===== src/rtl/icache_direct.sv =====
// ---------------------------------------------------------------------------
// icache_direct
//   Direct-mapped, read-only instruction cache with one-word blocks.  It sits
//   between the datapath instruction port and the memory controller.  A hit
//   is answered combinationally in the same cycle.  A miss enters FETCH and
//   holds the datapath until memory lowers iwait.  The frame is written at
//   that edge, so the following cycle hits.
//
// Ports
//   CLK        in   system clock, rising edge
//   nRST       in   asynchronous active-low reset
//   imemREN    in   datapath instruction read request
//   imemaddr   in   [31:0] instruction byte address (bits [1:0] ignored)
//   ihit       out  requested word is valid on imemload this cycle
//   imemload   out  [31:0] instruction word (0 when not hitting)
//   flush      in   synchronous invalidate of every frame, forces IDLE
//   iREN       out  memory read request
//   iaddr      out  [31:0] memory word address, bits [1:0] = 0
//   iwait      in   memory busy; low means iload is valid this cycle
//   iload      in   [31:0] memory read data
// ---------------------------------------------------------------------------
module icache_direct #(
   parameter int NSETS = 16
) (
   input  logic        CLK,
   input  logic        nRST,
   input  logic        imemREN,
   input  logic [31:0] imemaddr,
   output logic        ihit,
   output logic [31:0] imemload,
   input  logic        flush,
   output logic        iREN,
   output logic [31:0] iaddr,
   input  logic        iwait,
   input  logic [31:0] iload
);

   localparam int IDXW = $clog2(NSETS);
   localparam int TAGW = 30 - IDXW;

   typedef enum logic {
      IDLE  = 1'b0,
      FETCH = 1'b1
   } state_t;

   state_t             r_state;
   state_t             w_state_next;

   logic [NSETS-1:0]   r_valid;
   logic [TAGW-1:0]    r_tag  [NSETS];
   logic [31:0]        r_data [NSETS];

   logic [IDXW-1:0]    w_index;
   logic [TAGW-1:0]    w_tag;
   logic               w_hit;
   logic               w_fill;
   logic [NSETS-1:0]   w_frame_sel;
   logic               w_unused;

   assign w_index  = imemaddr[IDXW+1:2];
   assign w_tag    = imemaddr[31:IDXW+2];
   // Byte offset within the word never matters for a word-wide cache.
   assign w_unused = ^imemaddr[1:0];

   assign w_hit    = imemREN & r_valid[w_index] & (r_tag[w_index] == w_tag);
   assign imemload = w_hit ? r_data[w_index] : 32'd0;

   // A fill completes only while the request is still live.  A flush in the
   // same cycle wins, so the frame is never written or marked valid.
   assign w_fill   = (r_state == FETCH) & imemREN & ~iwait & ~flush;

   // One-hot decode of the addressed frame.
   genvar gi;
   generate
      for (gi = 0; gi < NSETS; gi++) begin : g_frame_sel
         assign w_frame_sel[gi] = (w_index == IDXW'(gi));
      end
   endgenerate

   // ---------------------------------------------------------------------
   // State register
   // ---------------------------------------------------------------------
   always_ff @(posedge CLK or negedge nRST) begin
      if (!nRST) begin
         r_state <= IDLE;
      end else begin
         r_state <= w_state_next;
      end
   end

   // ---------------------------------------------------------------------
   // Next state and outputs
   // ---------------------------------------------------------------------
   always_comb begin
      w_state_next = r_state;
      ihit         = 1'b0;
      iREN         = 1'b0;
      iaddr        = 32'd0;
      case (r_state)
         IDLE: begin
            ihit = w_hit & ~flush;
            if (imemREN & ~w_hit & ~flush) begin
               w_state_next = FETCH;
            end
         end
         FETCH: begin
            // The address follows imemaddr combinationally, so a redirect
            // mid-fetch fills the address present in the completion cycle.
            iREN  = imemREN & ~flush;
            iaddr = {imemaddr[31:2], 2'b00};
            if (flush | ~imemREN | ~iwait) begin
               w_state_next = IDLE;
            end
         end
         default: w_state_next = IDLE;
      endcase
   end

   // ---------------------------------------------------------------------
   // Valid bits: cleared by reset or flush, set by a completing fill
   // ---------------------------------------------------------------------
   always_ff @(posedge CLK or negedge nRST) begin
      if (!nRST) begin
         r_valid <= '0;
      end else if (flush) begin
         r_valid <= '0;
      end else if (w_fill) begin
         r_valid <= r_valid | w_frame_sel;
      end
   end

   // Tag and data need no reset: they are only trusted behind a valid bit.
   always_ff @(posedge CLK) begin
      if (w_fill) begin
         r_tag[w_index]  <= w_tag;
         r_data[w_index] <= iload;
      end
   end

endmodule


===== config.mk =====
export PLATFORM = asap7
export DESIGN_NAME = icache_direct
export DESIGN_NICKNAME = d
export VERILOG_FILES = /design/src/rtl/icache_direct.sv
export SDC_FILE = /design/constraint.sdc
export NUM_CORES = 1
export LEC_CHECK = 0
export BUFFER_PORTS_ARGS = -buffer_cell BUFx2_ASAP7_75t_R
export CORE_MARGIN = 2
export CORE_UTILIZATION = 63
export CORNER = WC
export DETAILED_ROUTE_END_ITERATION = 10
export PLACE_DENSITY_LB_ADDON = 0.12
export SLEW_MARGIN = 15
export SYNTH_ARGS = -nofsm -noshare
export SYNTH_HDL_FRONTEND = slang
export SYNTH_SLANG_ARGS = --single-unit

===== constraint.sdc =====
# times in ps, capacitances in fF
create_clock -name CLK -period 926 [get_ports CLK]
set_input_delay 138.9 -clock CLK [delete_from_list [all_inputs] [get_ports CLK]]
set_output_delay 138.9 -clock CLK [all_outputs]
set_load 5 [all_outputs]

-- Yosys cells after proc, flatten, opt, wreduce, memory -nomap -nowiden
Memory sizes are Yosys's and may differ from the RTL's.
Index checks and enable logic that the tools add are counted.
W data, S select, Z words.
- bits in registers: 17
- RAM bits: 928
- output and inout port bits: 66
- memories: 2
- order comparisons: 1
- eq/ne operators: 16
- muxes and demuxes: 13
- bitwise operators: 17
- reductions and logical operators: 2
- memories (name ; words ; bits a word ; read ports ; clocked after Yosys merged registers in ; wr ports ; line ; source):
    r_data ; 16 ; 32 ; 1 ; 0 ; 1 ; 51 ; logic [31:0] r_data [NSETS];
    r_tag ; 16 ; 26 ; 1 ; 0 ; 1 ; 50 ; logic [TAGW-1:0] r_tag [NSETS];
- operators by type and width (cell ; count):
    $mux W32 ; 2
    $eq A4 B4 Y1 const B ; 8
    $mux W16 ; 2
    $eq A26 B26 Y1 ; 1
    $eq A4 B3 Y1 const B ; 4
    $or A16 B16 Y16 ; 1
    $and A1 B1 Y1 ; 9
    $eq A4 B2 Y1 const B ; 2
    $mux W1 ; 7
    $lt A4 B5 Y1 const B ; 1
    $not A1 Y1 ; 5
    $bmux W1 S4 ; 1
    $eq A4 B1 Y1 const B ; 1
    $logic_not A4 Y1 ; 1
    $or A1 B1 Y1 ; 2
    $pmux W1 S2 ; 1
    $reduce_bool A2 Y1 ; 1

-- Longest topological paths before layout
- word-level depth: 9
- mapped depth: 13
- gate-level depth less buffers: 9

-- Least setup slack after synthesis
OpenSTA, ideal clock, no wires.
- path type: input -> output
- start: input imemaddr[4]
- end: output imemload[10]
- arrival: 673.1 ps
- data required time: 787.1 ps
- slack: 114.0 ps
- stages on the path: 12
- path buffers: 3
- path through: BUFx2 > INVx1 > AND2x2 > BUFx2 > OA211x2 > OR4x1 > XNOR2x2 > AO21x1 > AND5x1 > AND5x2 > BUFx6f > OA21x2
- longest elaborated chain between the ends: 5
- elaborated cells between the ends (all ways): 8
- ends and longest elaborated chain (element ; line ; source):
    from (decl) ; 28 ; input logic [31:0] imemaddr,
    branches (longest 4 deep; another with $mem_v2 Z16 W26) ; -- ;
    $mux W32 * ; 66 ; assign imemload = w_hit ? r_data[w_index] : 32'd0;
    to (decl) ; 30 ; output logic [31:0] imemload,
Every way passes the cells marked *. The select of a mux whose other input is x is not followed.

-- Final worst setup path
- start: input imemaddr[4]
- end: output imemload[6]
The elaborated chain is that of the path after synthesis.

==> results.json <==
{
  "status": "completed",
  "final_area_um2": 674,
  "yosysTopAreaCell": "DFFHQNx1",
  "critPathMaxStageDelay_ps": 68,
  "p_per_area_nw_per_um2": 3190,
  "syn_area_um2": 649,
  "critPathCaptureType": "output pin",
  "timing.fmax_mhz": 1090,
  "nFillCells": 5486,
  "antenna_cells": 0,
  "yosys-top-cells-area": "DFFHQNx1 42%, AO21x1 13%, NOR2x1 12%, OA211x2 7.3%, NAND2x1 6.2%",
  "first_iter_violations": 1252,
  "start_kind": "primary input",
  "critPathKind": "in -> out",
  "vias": 43700,
  "synth-main-ff-cell": "DFFHQNx1",
  "worst_slew_pin_slew_ps": 300,
  "rsz0062_at_grt": "true",
  "r2r_end": "r_tag[15][19]$_DFFE_PP_",
  "worstPathArrival_ps": 779,
  "clock_power_share": 0.329,
  "min_path_type": "in -> reg",
  "post-route-util": 0.661,
  "place_area_um2": 649,
  "coreArea_um2": 1020,
  "combPwrFrac": 0.148,
  "cpMostUsedCell": "BUFx6f",
  "hpwlAfterDp_mm": 8.67,
  "cp_top_family": "simple AND/OR/NAND/NOR gates",
  "cts_buffers": 52,
  "grt_max_degree": 98,
  "p_switching_mw": 0.520,
  "die-area_um2": 1300,
  "final_nets": 5222,
  "syn_to_final_growth_pct": 3.91,
  "die_w_um": 36.1,
  "setup_viol": 0,
  "clk_path_buf_depth": 3,
  "root_buffer": "BUFx8",
  "reg2reg_depth": 7,
  "path_cells": "BUFx4f > BUFx5 > NAND2x1 > OAI22x1 > OA33x2 > AND3x1 > AO31x2 > AND5x1 > AND5x2 > BUFx6f > BUFx6f > OA21x2 > BUFx2",
  "ios": 135,
  "finalHoldViolCount": 0,
  "portBuffers": 130,
  "grt_first_pass_wirelength_mm": 21.2,
  "r2r_start": "r_state$_DFF_PN0_",
  "hp-start": "iwait",
  "clock-skew-final_ps": 16.0,
  "grt_pass1_vias": 38000,
  "num_rows": 118,
  "worst-r2r-setup-slack_ps": 256,
  "seq_power_share": 0.523,
  "path_max_fanout": 27,
  "async_flop_share": 0.0180,
  "dp.cells": 5378,
  "drive_above_1_share": 0.212,
  "avgSynthCellArea_um2": 0.124,
  "grt_usage": 0.125,
  "intPower_mw": 1.62,
  "ys_types": 43,
  "synth-seq-cells": 945,
  "cp.required_ps": 787,
  "wl_mm": 14.1,
  "swShare": 0.242,
  "place.gp.congestion": 0.588,
  "yosysTopAreaCellShare": 0.417,
  "relSlewSlack": 0.0637,
  "total_power_mw": 2.15,
  "cts_sinks": 945,
  "ant_nets": 0,
  "htreeDepth": 2,
  "worstHoldEndpoint": "r_state$_DFF_PN0_",
  "min_path_cells": 3,
  "wire_per_inst_um": 2.57,
  "period_needed_ps": 917,
  "ir_worst_vdd_uv": 1880,
  "cts_tree": "done",
  "dr.pass1.iters": 7,
  "die_y_um": 36.1,
  "max-cap-violations": 0,
  "critPathBufInv": 5,
  "slowest_stage": "AND5x2",
  "start_util": 0.636,
  "layout.cells.non_filler": 5489,
  "seq_area_frac_synth": 0.427,
  "clkTransAtPathRegs_ps": 24,
  "ys_warn_count": 1,
  "fin_hold_ws_ps": 20.2,
  "min_period_over_period": 0.991,
  "grt.overflow.total": 0,
  "synthCells": 5247,
  "clk_latency_ps": 153,
  "finalMaxSlewViolations": 0,
  "via_per_inst": 7.96,
  "p_leak_nw": 8000,
  "post-route-drc-count": 0
}
[tightest hold or removal path, stage by stage]
cell and delay [ps]:
BUFx2 26, NOR2x1 14, AOI211x1 15
[logic make-up (layout without fill, tap and decap cells)]
logic type	count (synthesis)	after routing	synth area share
AO/OA/AOI/OAI	1566	1566	0.239
buffers and inverters	932	861	0.0871
flip-flops	945	945	0.427
XOR/XNOR	26	26	0.00643
AND/OR/NAND/NOR	1776	1776	0.240
other	2	19	0.000135
[cell usage after synthesis (2+ instances only)]
library cell / instances
AND2x2: 115
AND3x1: 104
AND4x1: 7
AND5x1: 3
AO21x1: 990
AO221x1: 5
AO22x1: 3
AO31x2: 4
AO32x1: 3
AO33x2: 10
AOI211x1: 4
AOI21x1: 15
AOI221x1: 3
AOI22x1: 2
BUFx12f: 3
BUFx2: 460
BUFx3: 16
BUFx4f: 5
BUFx6f: 6
DFFASRHQNx1: 17
DFFHQNx1: 928
INVx1: 441
NAND2x1: 461
NOR2x1: 879
OA211x2: 408
OA21x2: 70
OA222x2: 2
OA22x2: 4
OA33x2: 4
OAI21x1: 34
OAI22x1: 3
OR2x2: 29
OR3x1: 162
OR4x1: 14
XNOR2x2: 24
XOR2x2: 2
[final cells by class]
cell class	instances	area (um^2)	share of cell area
inverters	442	19.5	0.0290
well taps	296	8.63	0.0128
clock inverters	6	0.437	0.000649
flip-flops and latches	945	277	0.411
clock buffers	88	21.7	0.0322
tie cells	19	0.831	0.00123
repair buffers	325	30.8	0.0457
multi-input cells	3368	315	0.467
[what timing repair did]
item	in CTS	in global routing
hold buffers	2	0
setup buffers	2	10
pin swaps	1	0
gates resized for setup	17	42
endpoints found under the setup margin	29	33
gates cloned	2	1
endpoints found under the hold margin	18	0
[through the flow]
step / setup TNS (ps) / worst slack (ps)
detailed placement: -178 / -12.1
global placement: -142 / -12.0
CTS: 0 / 2.73
global route: -6.54 / -3.33
finish: 0 / 8.59
floorplan: 0 / 114
[power groups by stage]
| stage | clock network [mW] | logic (mW) | registers [mW] |
|---|---|---|---|
| 5_1_grt | 0.737 | 0.335 | 1.13 |
| 3_3_place_gp | 0 | 0.311 | 1.16 |
| 6_report | 0.708 | 0.319 | 1.13 |
| 3_5_place_dp | 0 | 0.314 | 1.16 |
| 4_1_cts | 0.709 | 0.317 | 1.13 |
| 2_1_floorplan | 0 | 0.279 | 1.15 |
[sequential cells by signal, indices dropped and copies added, names as in the netlist]
signal	cells
r_valid	16
r_tag	416
r_data	512
r_state	1
[cell usage in the layout (no fill, tap or decap), types with 3 or more instances in the layout]
cell,count
BUFx2,189
AOI21x1,15
BUFx24,3
BUFx3,56
BUFx10,12
OR3x1,162
OA22x2,4
DFFHQNx1,928
AOI211x1,4
OA21x2,70
AND2x2,114
AND4x1,7
BUFx12f,6
NAND2x1,461
NOR2x1,879
DFFASRHQNx1,17
OAI21x1,34
TIEHIx1,17
AND5x1,3
XNOR2x2,24
AO22x1,3
OR2x2,29
OAI22x1,3
AOI221x1,3
OA33x2,4
BUFx4f,20
BUFx5,28
AND3x1,104
AO32x1,3
BUFx16f,48
OA211x2,408
AO221x1,5
OR4x1,14
AO31x2,4
AO33x2,10
INVx3,7
BUFx8,5
AO21x1,990
BUFx6f,44
INVx1,437
[per-layer routing]
| metal | vias up | track usage | wire, um |
|---|---|---|---|
| M3 | 2461 | 0.260 | 6860 |
| M7 | - | 0 | 0 |
| M2 | 23900 | 0.305 | 5420 |
| M4 | 257 | 0.0214 | 1500 |
| M6 | 0 | 0 | 0 |
| M5 | 2 | 0.0224 | 356 |
| M1 | 17000 | - | - |
[how the worst max path moves through the flow]
stage / start / endpoint / slack [ps] / cells after the start
after floorplan: imemaddr[4] / imemload[10] / 114 / 12
after global placement: imemaddr[3] / imemload[20] / -12 / 14
after detailed placement: imemaddr[3] / imemload[20] / -12 / 14
after CTS: imemaddr[2] / imemload[27] / 3 / 15
after global routing: r_tag[3][16]$_DFFE_PP_ / imemload[6] / -3 / 12
final: imemaddr[4] / imemload[6] / 9 / 13
No activity file was read; power rests on OpenSTA's default activity.
